## config.mk

```make
export PLATFORM = asap7
export DESIGN_NAME = mult8x8_seq
export DESIGN_NICKNAME = d
export VERILOG_FILES = /design/src/rtl/mult8x8_seq.sv
export SDC_FILE = /design/constraint.sdc
export NUM_CORES = 1
export LEC_CHECK = 0
export CAP_MARGIN = 10
export CORE_MARGIN = 1.5
export CORE_UTILIZATION = 31
export CORNER = TC
export DETAILED_ROUTE_END_ITERATION = 10
export DONT_BUFFER_PORTS = 1
export SYNTH_ARGS = -nofsm -noshare
export SYNTH_HDL_FRONTEND = slang
export SYNTH_SLANG_ARGS = --single-unit
```

## constraint.sdc

```tcl
# times in ps, capacitances in fF
create_clock -name clk -period 960 [get_ports clk]
set_clock_uncertainty 10 [all_clocks]
set_input_delay 48 -clock clk [delete_from_list [all_inputs] [get_ports clk]]
set_output_delay 48 -clock clk [all_outputs]
set_load 2 [all_outputs]
```

## src/rtl/mult8x8_seq.sv

```systemverilog
// mult8x8_seq: sequential 8x8 unsigned multiplier, one 4x4 partial product per clock.
// Rev 1.0
`default_nettype none

module mult4x4 (
    input  logic [3:0] a,
    input  logic [3:0] b,
    output logic [7:0] p
);
    assign p = {4'b0000, a} * {4'b0000, b};
endmodule

module mult8x8_seq (
    input  logic        clk,
    input  logic        reset_a,
    input  logic        start,
    input  logic [7:0]  dataa,
    input  logic [7:0]  datab,
    output logic [15:0] product,
    output logic        busy,
    output logic        done
);
    typedef enum logic [2:0] {
        IDLE = 3'd0,
        PP0  = 3'd1,
        PP1  = 3'd2,
        PP2  = 3'd3,
        PP3  = 3'd4,
        DONE = 3'd5
    } state_t;

    state_t      state;
    state_t      state_next;
    logic [7:0]  a_reg;
    logic [7:0]  b_reg;
    logic [15:0] acc;
    logic [3:0]  a_nib;
    logic [3:0]  b_nib;
    logic [7:0]  pp;
    logic [15:0] pp_shifted;
    logic [15:0] sum;

    // Nibble steering: PP1/PP3 use the high multiplicand nibble, PP2/PP3 the high multiplier nibble.
    always_comb begin
        a_nib = ((state == PP1) || (state == PP3)) ? a_reg[7:4] : a_reg[3:0];
        b_nib = ((state == PP2) || (state == PP3)) ? b_reg[7:4] : b_reg[3:0];
    end

    mult4x4 u_mult4x4 (
        .a (a_nib),
        .b (b_nib),
        .p (pp)
    );

    always_comb begin
        pp_shifted = {8'h00, pp};
        case (state)
            PP1, PP2: pp_shifted = {4'h0, pp, 4'h0};
            PP3:      pp_shifted = {pp, 8'h00};
            default:  pp_shifted = {8'h00, pp};
        endcase
        sum = acc + pp_shifted;
    end

    always_ff @(posedge clk or posedge reset_a) begin
        if (reset_a) begin
            state <= IDLE;
        end else begin
            state <= state_next;
        end
    end

    always_comb begin
        state_next = state;
        case (state)
            IDLE:    state_next = start ? PP0 : IDLE;
            PP0:     state_next = PP1;
            PP1:     state_next = PP2;
            PP2:     state_next = PP3;
            PP3:     state_next = DONE;
            DONE:    state_next = start ? PP0 : IDLE;
            default: state_next = IDLE;
        endcase
    end

    always_ff @(posedge clk or posedge reset_a) begin
        if (reset_a) begin
            a_reg   <= 8'h00;
            b_reg   <= 8'h00;
            acc     <= 16'h0000;
            product <= 16'h0000;
        end else begin
            case (state)
                IDLE, DONE: begin
                    if (start) begin
                        a_reg <= dataa;
                        b_reg <= datab;
                        acc   <= 16'h0000;
                    end
                end
                PP0, PP1, PP2: acc <= sum;
                // Final partial product goes straight to the output register.
                PP3:           product <= sum;
                default: ;
            endcase
        end
    end

    assign busy = (state == PP0) || (state == PP1) || (state == PP2) || (state == PP3);
    assign done = (state == DONE);

endmodule

`default_nettype wire

```

==> results of run 1 <==
## Yosys cell counts
library cell and count:
MAJx2 11, XNOR2x1 4, BUFx2 23, TIEHIx1 1, NOR2x1 17, AOI21x1 6
OA221x2 1, OA33x2 2, BUFx6f 2, OR5x1 1, OR4x1 11, AO21x1 32
AO221x1 3, AND5x1 4, AOI221x1 2, OR2x2 11, NAND2x1 47, FAx1 7
OA31x2 6, XNOR2x2 18, AND3x1 25, AO22x1 1, AO21x2 2, OA21x2 48
INVx1 43, AOI211x1 5, DFFASRHQNx1 51, OA211x2 11, BUFx3 2, OAI21x1 7
AO32x1 3, OR3x1 24, NAND3x1 3, AOI22x1 6, NAND2x2 1, OA22x2 4
AO31x2 2, AND2x4 2, OAI22x1 10, AND4x1 1, NOR3x1 4, AND2x2 18
XOR2x2 11
## logic make-up after synthesis
kind of cell / after synthesis
adder cells (fa/ha/maj): 18
buffers and inverters: 70
AND/OR/NAND/NOR: 169
AO/OA/AOI/OAI: 151
flip-flops: 51
XOR/XNOR: 33
other: 1
## final timing paths
path	endpoint	depth (start not counted)
setup / recovery	acc[11]	19
hold / removal	a_reg[6]	1
setup reg to reg	acc[11]	19
hold reg to reg	acc[1]	1
max in group asynchronous	acc[12]	1
min in group clk	b_reg[2]	3
## cells in the final DEF (no fill, tap or decap), types with 5 or more instances in the layout
| cell type | n |
|---|---|
| AOI211x1 | 5 |
| OA21x2 | 48 |
| NOR2x1 | 17 |
| BUFx2 | 35 |
| OA211x2 | 11 |
| FAx1 | 7 |
| MAJx2 | 11 |
| OA31x2 | 6 |
| OAI22x1 | 10 |
| XNOR2x2 | 18 |
| BUFx4 | 5 |
| BUFx3 | 16 |
| NAND2x1 | 47 |
| INVx1 | 42 |
| DFFASRHQNx1 | 51 |
| AOI22x1 | 6 |
| XOR2x2 | 11 |
| OR3x1 | 24 |
| AND2x2 | 18 |
| OR2x2 | 11 |
| OR4x1 | 11 |
| AO21x1 | 32 |
| AOI21x1 | 6 |
| TIEHIx1 | 51 |
| AND3x1 | 25 |
| OAI21x1 | 7 |
## critical path, stage by stage (launching register included)
cell         delay [ps]
DFFASRHQNx1          92
XOR2x2               47
AND3x1               22
AO21x1               30
AO21x2               35
XOR2x2               36
XNOR2x2              37
FAx1                 55
INVx1                39
FAx1                 95
OR3x1                47
FAx1                 45
FAx1                 55
OR4x1                47
AND5x1               28
OR3x1                35
AO221x1              44
NAND2x1              36
XNOR2x2              45
OAI22x1              15
## cell type report
| type | instances | area (um2) | share of cell area, % |
|---|---|---|---|
| Tie cell | 51 | 2.23 | 3.04 |
| Sequential cell | 51 | 19.3 | 26.4 |
| Tap cell | 106 | 3.09 | 4.22 |
| Clock inverter | 2 | 0.146 | 0.199 |
| Inverter | 43 | 1.90 | 2.59 |
| Multi-Input combinational cell | 371 | 42.1 | 57.5 |
| Clock buffer | 6 | 0.583 | 0.796 |
| Timing Repair Buffer | 50 | 3.88 | 5.29 |
## repair_timing
item                                   CTS  global route
gates resized for setup                  0             0
setup buffers                            0             2
setup endpoints to repair                0             9
hold buffers                            34             0
endpoints found under the hold margin   17             0
## routing by layer
metal  GRT usage, %  wire [um]
M4             1.57        113
M2             12.5        547
M5             1.16         32
M6                0          0
M3             11.6        709
M7                0          0
## per-stage QoR
| stage | area [um2] | setup slack, ps |
|---|---|---|
| floorplan | 67.7 | 82.9 |
| detailed placement | 69.9 | 8.33 |
| global route | 73.3 | 8.55 |
| CTS | 73.1 | 3.13 |
| global placement | 69.9 | 22.8 |
| finish | 73.3 | 43.1 |
==> metrics.cfg, run 1 <==
[detailed_routing]
drc_errors = 0
routed-via-count = 4790
routed_wire_length_per_instance_um = 2.06
route.detailed.vias_per_inst = 7.04
drtIter0Drc = 93
final_routed_wirelength_um = 1400
firstDrtPassIters = 4
antenna_left = 0

[floorplan]
die_area_um2 = 308
fp.dieW_um = 17.5
placementRows = 53
height_of_the_die_um = 17.5
core-area_um2 = 208
floorplan.io_pins = 37
initial_utilization_pct = 31.5

[final_layout]
post_layout_nonfiller_instances = 680
reg_top3 = acc x16, product x16
n_antenna_cell = 0
share_of_layout_cells_above_drive_strength_1_pct = 36.1
n_fill_cell = 956
area.growth.synth_to_final_pct = 11.8
post-route-util_pct = 35.3
finalNetCount = 599

[synth]
synthAdderAreaFrac_pct = 4.38
post_synth_inst_count = 493
synth_compound_gate_area_share_pct = 27.7
synth_xor_area_share_pct = 8.16
seq_area_frac_synth_pct = 29.5
ys_seq_elements = 51
yosys.area.top_type_share_pct = 29.5
yosysTopAreaCell = DFFASRHQNx1
synth_top_cells_by_area = DFFASRHQNx1, OA21x2, NAND2x1
synth_comb_area_leader = compound AO/OA/AOI/OAI gates
ys_types = 43
cell_area_synth_um2 = 65.5
ys_warn_count = 1
post_synth.cell_area_avg_um2 = 0.133
synth-simple-area-share_pct = 24.1

[clocking]
cts_tree = done
clkSlewWorstSetupHoldPaths_ps = 30
cts.path.max_buffers = 2
cts-root-buf = BUFx4
ctsHtreeMaxLevel = 2
clkSinkCount = 51
worst_skew_pair.late_latency_ps = 61
cts_inserted_buffers = 5

[sta]
hold_viol = 0
final_max_slew_viol_count = 0
setup_total_negative_slack_ps = 0
final.period_utilization_pct = 95.5
finalCriticalPeriod_ps = 917
max_slew.worst_pin.slew_ps = 238
grt_setup_unrepaired = false
final-setup-viol-count = 0
hold_slack_ps = 6.74
slew_hr_pct = 25.5
maxClockFrequency_mhz = 1090

[worst_setup_path]
worst_ep_required_time_ps = 990
end_kind = flip-flop
rr_startpoint = state[1]
timing.critical_path.arrival_ps = 947
timing.critical_path.from = state[1]
critical_path_peak_fanout = 8
critical_path_class = flip-flop to flip-flop
rrSetupSlack_ps = 43
start_kind = flip-flop

[grt]
grt_pass1_wl_um = 2210
grt_util_all_layers_pct = 5.54
number_of_global_route_vias_before_repair = 4438
pin_count_of_the_biggest_net_entering_global_routing = 52
globalRoute.totalOverflow = 0

[run]
drv_cap = 0

[place]
placed_cells = 636
detailed_place_hpwl_um = 1090
final_estimated_routing_congestion_in_global_placement = 0.636
numPortBuffers = 0

[status]
outcome = complete, no violations

[min_path]
worst_hold_path_type = input port to async pin

Power of run 1 is not shown: default switching activity piles up to over one toggle a cycle in this logic, so the estimate is an artifact.
==> run 2, diff against run 1 <==
- clock period: 960 -> 730 ps (I/O delays scaled with it)
==> run 2 against run 1 <==
The flow now finishes with violations (setup timing). Count of clock-buffer cells in the layout rose by 1. Sequential share of layout area down 3.0 points. Critical path depth increased by 2. Global-route usage rose by 0.31 points. Register-to-register slack worse by 130 ps. Core utilization up 4.5 points. Via count grew 8.3%.
==> metrics.cfg, run 2 (same netlist as run 1, synthesis figures left out) <==
[clocking]
worst_skew_pair.late_latency_ps = 62  ; about the same
cts_inserted_buffers = 5  ; unchanged
cts-root-buf = BUFx4
clkSlewWorstSetupHoldPaths_ps = 30  ; about the same
ctsHtreeMaxLevel = 2  ; unchanged
cts.path.max_buffers = 2  ; unchanged
cts_tree = done
clkSinkCount = 51  ; unchanged

[sta]
slew_hr_pct = 46.2  ; +21 points
final.period_utilization_pct = 111  ; +16 points
setup_total_negative_slack_ps = -1154  ; -1154 ps
hold_viol = 0  ; unchanged
finalCriticalPeriod_ps = 812  ; -105 ps
final-setup-viol-count = 19  ; +19
grt_setup_unrepaired = true
final.setup.worst_slack_ps = -82.3  ; -125 ps
maxClockFrequency_mhz = 1230  ; +13%
final_max_slew_viol_count = 0  ; unchanged
max_slew.worst_pin.slew_ps = 172  ; -66.0 ps

[floorplan]
initial_utilization_pct = 31.5  ; unchanged
height_of_the_die_um = 17.5  ; unchanged
core-area_um2 = 208  ; unchanged
floorplan.io_pins = 37  ; unchanged
fp.dieW_um = 17.5  ; unchanged
die_area_um2 = 308  ; unchanged
placementRows = 53  ; unchanged

[status]
outcome = complete, but fails checks
violations = setup timing

[detailed_routing]
routed-via-count = 5188  ; +8.3%
routed_wire_length_per_instance_um = 1.85  ; -10%
wl_m2_um = 563  ; +2.9%
firstDrtPassIters = 4  ; unchanged
m3_wirelength_um = 735  ; +3.7%
route.detailed.vias_per_inst = 6.60  ; -6.3%
drtIter0Drc = 102  ; +9.7%
drc_errors = 0  ; unchanged
m4_routed_wirelength_um = 133  ; +18%
antenna_left = 0  ; unchanged
final_routed_wirelength_um = 1450  ; +3.6%

[worst_setup_path]
crit_path_frequent_cell = FAx1
timing.critical_path.slowest_stage_cell = DFFASRHQNx1
end_kind = flip-flop
critical_path.max_stage_delay_ps = 80  ; -15 ps
crit_path_cell_trace = OR2x2, NOR2x1, OR3x1, AO21x1, XOR2x2, XNOR2x2, FAx1, INVx1, FAx1, BUFx3, OR3x1, FAx1, FAx1, OR4x1, AND5x1, OR3x1, AO221x2, NAND2x1, BUFx3, AOI221x1, OA211x2
critical_path_peak_fanout = 5  ; -3
worst_ep_required_time_ps = 777  ; -214 ps
start_kind = flip-flop
timing.critical_path.arrival_ps = 859  ; -88 ps
critical_path_class = flip-flop to flip-flop

[place]
numPortBuffers = 0  ; unchanged
detailed_place.area_um2 = 77.0  ; +10%
detailed_place_hpwl_um = 1130  ; +3.6%
placed_cells = 716  ; +13%
final_estimated_routing_congestion_in_global_placement = 0.578  ; -9.1%

[final_layout]
n_fill_cell = 994  ; +4.0%
n_antenna_cell = 0  ; unchanged
final_instance_area_um2 = 82.6  ; +13%
mostFrequentLayoutCell = BUFx3
area.growth.synth_to_final_pct = 26.1
reg_top3 = acc x16, product x16
share_of_layout_cells_above_drive_strength_1_pct = 46.3  ; +10 points
post_layout_nonfiller_instances = 786  ; +16%
finalNetCount = 705  ; +18%
layout_common_cells = BUFx3, BUFx2, DFFASRHQNx1, TIEHIx1, OA21x2

[min_path]
worst_hold_path_type = input port to async pin

[grt]
grt_pass1_wl_um = 2350  ; +6.1%
pin_count_of_the_biggest_net_entering_global_routing = 52  ; unchanged
globalRoute.totalOverflow = 0  ; unchanged
number_of_global_route_vias_before_repair = 4863  ; +9.6%
grt_util_all_layers_pct = 5.85  ; +0.31 points

[run]
drv_cap = 0  ; unchanged

run 2: per-layer routing:
layer | up-vias | part of all wire (%) | GRT usage [%]
M1 | 2035 | - | -
M2 | 2875 | 39 | 13.4
M3 | 257 | 51 | 12.4
M4 | 21 | 9.1 | 1.50
M5 | 0 | 1.5 | 1.04
M6 | 0 | 0 | 0
M7 | - | 0 | 0
run 2: stage by stage:
step	utilization, %	setup slack [ps]	hold slack (ps)
6_report	39.7	-82.3	8.24
5_1_grt	39.7	-110	9.50
4_1_cts	39.6	-89.1	0.668
2_1_floorplan	-	-131	37.0
3_3_place_gp	37.0	-81.7	37.3
3_5_place_dp	37.0	-98.7	37.4
run 2: what timing repair did:
item,CTS,global route
endpoints found under the hold margin,62,1
pin swaps,24,9
setup buffers,7,3
setup endpoints to repair,20,21
gates resized for setup,2,0
hold buffers,51,1
run 2: worst paths after layout:
path / cells after the start / end / from / slack, ps
worst max-delay path: 21 / product[15] / state[1] / -82
worst min-delay path: 3 / b_reg[3] / reset_a / 8
worst max register to register: 21 / product[15] / state[1] / -82
worst min register to register: 1 / acc[2] / acc[2] / 47
max in group asynchronous: 3 / acc[15] / reset_a / 656
min in group clk: 4 / b_reg[5] / datab[5] / 15
run 2: worst max-delay path, delay by kind of cell (launching register included):
| kind | cells | cell delay (ps) |
|---|---|---|
| compound gates | 4 | 126 |
| xor+xnor | 2 | 72 |
| fa+ha+maj | 4 | 195 |
| buf+inv | 3 | 75 |
| flops | 1 | 80 |
| simple gates | 8 | 247 |
run 2: final cells by class:
| class | instances | area [um2] | share of cell area (%) |
|---|---|---|---|
| Clock inverter | 1 | 0.0729 | 0.0882 |
| Clock buffer | 7 | 0.889 | 1.08 |
| Tap cell | 106 | 3.09 | 3.74 |
| Tie cell | 51 | 2.23 | 2.70 |
| Multi-Input combinational cell | 371 | 42.2 | 51.0 |
| Timing Repair Buffer | 156 | 12.9 | 15.7 |
| Inverter | 43 | 1.91 | 2.31 |
| Sequential cell | 51 | 19.3 | 23.4 |
Power of run 2 is left out for the same reason.
==> run 3, diff against run 2 <==
- CORE_ASPECT_RATIO: not set -> 0.75
==> run 3 against run 2 <==
Die area is 0.30% higher. The run ends with hold timing, setup timing unresolved. Worst setup slack got worse by 13 ps. Critical endpoint is now acc[12]. First-iteration DRC count is 35% higher. Non-clock buffer count down 25. Critical path type unchanged. Highest routed layer unchanged. Sequential cell count did not move. Core utilization shrank 1.3 points. Final cell count shrank 5.1%.
==> metrics.cfg, run 3 (same netlist as run 1, synthesis figures left out) <==
[final_layout]
n_antenna_cell = 0  ; unchanged
layout_common_cells = BUFx3, DFFASRHQNx1, TIEHIx1, BUFx2, OA21x2
reg_top3 = acc x16, product x16
n_fill_cell = 994  ; unchanged
post-route-util_pct = 38.4  ; -1.3 points
mostFrequentLayoutCell = BUFx3
finalNetCount = 680  ; -3.5%
area.growth.synth_to_final_pct = 21.9
final_instance_area_um2 = 79.9  ; -3.3%
post_layout_nonfiller_instances = 746  ; -5.1%
share_of_layout_cells_above_drive_strength_1_pct = 44.3  ; -2.0 points

[place]
detailed_place_hpwl_um = 1170  ; +2.8%
final_estimated_routing_congestion_in_global_placement = 0.554  ; -4.2%
numPortBuffers = 0  ; unchanged
detailed_place.area_um2 = 74.7  ; -2.9%
placed_cells = 681  ; -4.9%

[run]
drv_cap = 0  ; unchanged

[worst_setup_path]
rr_startpoint = state[1]
critical_path_class = flip-flop to flip-flop
timing.critical_path.arrival_ps = 863  ; +4 ps
rrSetupSlack_ps = -95  ; -13 ps
critical_path.reg2reg.endpoint = acc[12]
critical_path_peak_fanout = 5  ; unchanged
end_kind = flip-flop
worst_ep_required_time_ps = 767  ; -9 ps
rr_worst_depth = 23  ; +9.5%
start_kind = flip-flop

[grt]
grt_pass1_wl_um = 2410  ; +2.6%
pin_count_of_the_biggest_net_entering_global_routing = 52  ; unchanged
number_of_global_route_vias_before_repair = 4892  ; +0.60%
grt_util_all_layers_pct = 6.01  ; +0.16 points
globalRoute.totalOverflow = 0  ; unchanged

[detailed_routing]
routed-via-count = 5258  ; +1.3%
route.detailed.vias_per_inst = 7.05  ; +6.8%
m3_wirelength_um = 729  ; -0.82%
antenna_left = 0  ; unchanged
final_routed_wirelength_um = 1540  ; +6.1%
drc_errors = 0  ; unchanged
firstDrtPassIters = 3  ; -1
m4_routed_wirelength_um = 156  ; +17%
wl_m2_um = 619  ; +9.9%
routed_wire_length_per_instance_um = 2.07  ; +12%
drtIter0Drc = 138  ; +35%

[sta]
grt_setup_unrepaired = true
slew_hr_pct = 23.8  ; -22 points
max_slew.worst_pin.slew_ps = 244  ; +71.5 ps
final_max_slew_viol_count = 0  ; unchanged
hold_slack_ps = -4.19  ; -12.4 ps
finalCriticalPeriod_ps = 825  ; +13.2 ps
final.setup.worst_slack_ps = -95.5  ; -13.2 ps
maxClockFrequency_mhz = 1210  ; -1.6%
hold_viol = 5  ; +5
final-setup-viol-count = 20  ; +1
final.period_utilization_pct = 113  ; +1.8 points

[clocking]
cts.path.max_buffers = 2  ; unchanged
cts-root-buf = BUFx4
ctsHtreeMaxLevel = 2  ; unchanged
worst_skew_pair.late_latency_ps = 62  ; about the same
cts_inserted_buffers = 5  ; unchanged
clkSinkCount = 51  ; unchanged
cts_tree = done
clkSlewWorstSetupHoldPaths_ps = 32  ; about the same

[status]
violations = hold timing, setup timing
outcome = complete, but fails checks

[min_path]
worst_hold_path_type = input port to async pin

[floorplan]
placementRows = 46  ; -13%
floorplan.io_pins = 37  ; unchanged
fp.dieW_um = 19.8  ; +13%
die_area_um2 = 309  ; +0.30%
height_of_the_die_um = 15.6  ; -11%
core-area_um2 = 208  ; about the same
initial_utilization_pct = 31.5  ; about the same

## run 3: changes by cell type in the layout (fill, tap and decap cells not counted), sizes merged
cell | previous run | this run
BUF | 163 | 137
## run 3: per-layer routing
metal | part of all wire [%] | track usage (%)
M4 | 10 | 2.15
M7 | 0 | 0
M2 | 40 | 14.5
M6 | 0 | 0
M3 | 47 | 11.5
M5 | 2.4 | 1.16
## run 3: cell type report
cell class	count	area, um2	share of cell area, %
timing repair buffer	131	10.8	13.5
sequential	51	19.3	24.2
clock buffer	6	0.685	0.858
tie	51	2.23	2.79
multi-input combinational	371	42.2	52.8
inverter	43	1.92	2.41
clock inverter	1	0.117	0.146
tap	92	2.68	3.36
## run 3: repair_timing
item,in CTS,in global routing
setup buffers,4,3
gates resized for setup,3,0
pin swaps,17,10
hold endpoints to repair,17,1
hold buffers,50,1
setup endpoints to repair,20,21
## run 3: worst max path at each step
stage | startpoint | to | slack (ps) | cells past startpoint
after floorplan | state[0] | acc[11] | -131 | 20
after global placement | state[1] | product[15] | -76 | 21
after detailed placement | state[2] | product[15] | -96 | 21
after CTS | state[1] | product[15] | -87 | 21
after global routing | state[1] | acc[12] | -122 | 23
final | state[1] | acc[12] | -95 | 23
## run 3: per-stage QoR
| stage | setup TNS (ps) | setup WS, ps |
|---|---|---|
| after CTS | -1301 | -87.5 |
| after detailed placement | -1352 | -96.2 |
| after global placement | -1011 | -75.5 |
| after floorplan | -1715 | -131 |
| final | -1439 | -95.5 |
| after global routing | -1977 | -122 |
## run 3: worst max-delay path: stages (launching register included)
cell and delay, ps:
DFFASRHQNx1 81, XOR2x2 52, AO21x2 26, OAI21x1 13, AO21x1 28, XOR2x2 36
XNOR2x2 38, FAx1 56, INVx1 27, FAx1 57, BUFx3 26, OR3x1 33
FAx1 40, BUFx3 32, INVx2 9, OR4x1 32, AND5x1 23, OA22x2 26
AO221x1 33, OA21x2 29, OA211x2 38, BUFx3 24, NOR3x1 13, OR3x1 21
Power of run 3 is left out for the same reason.
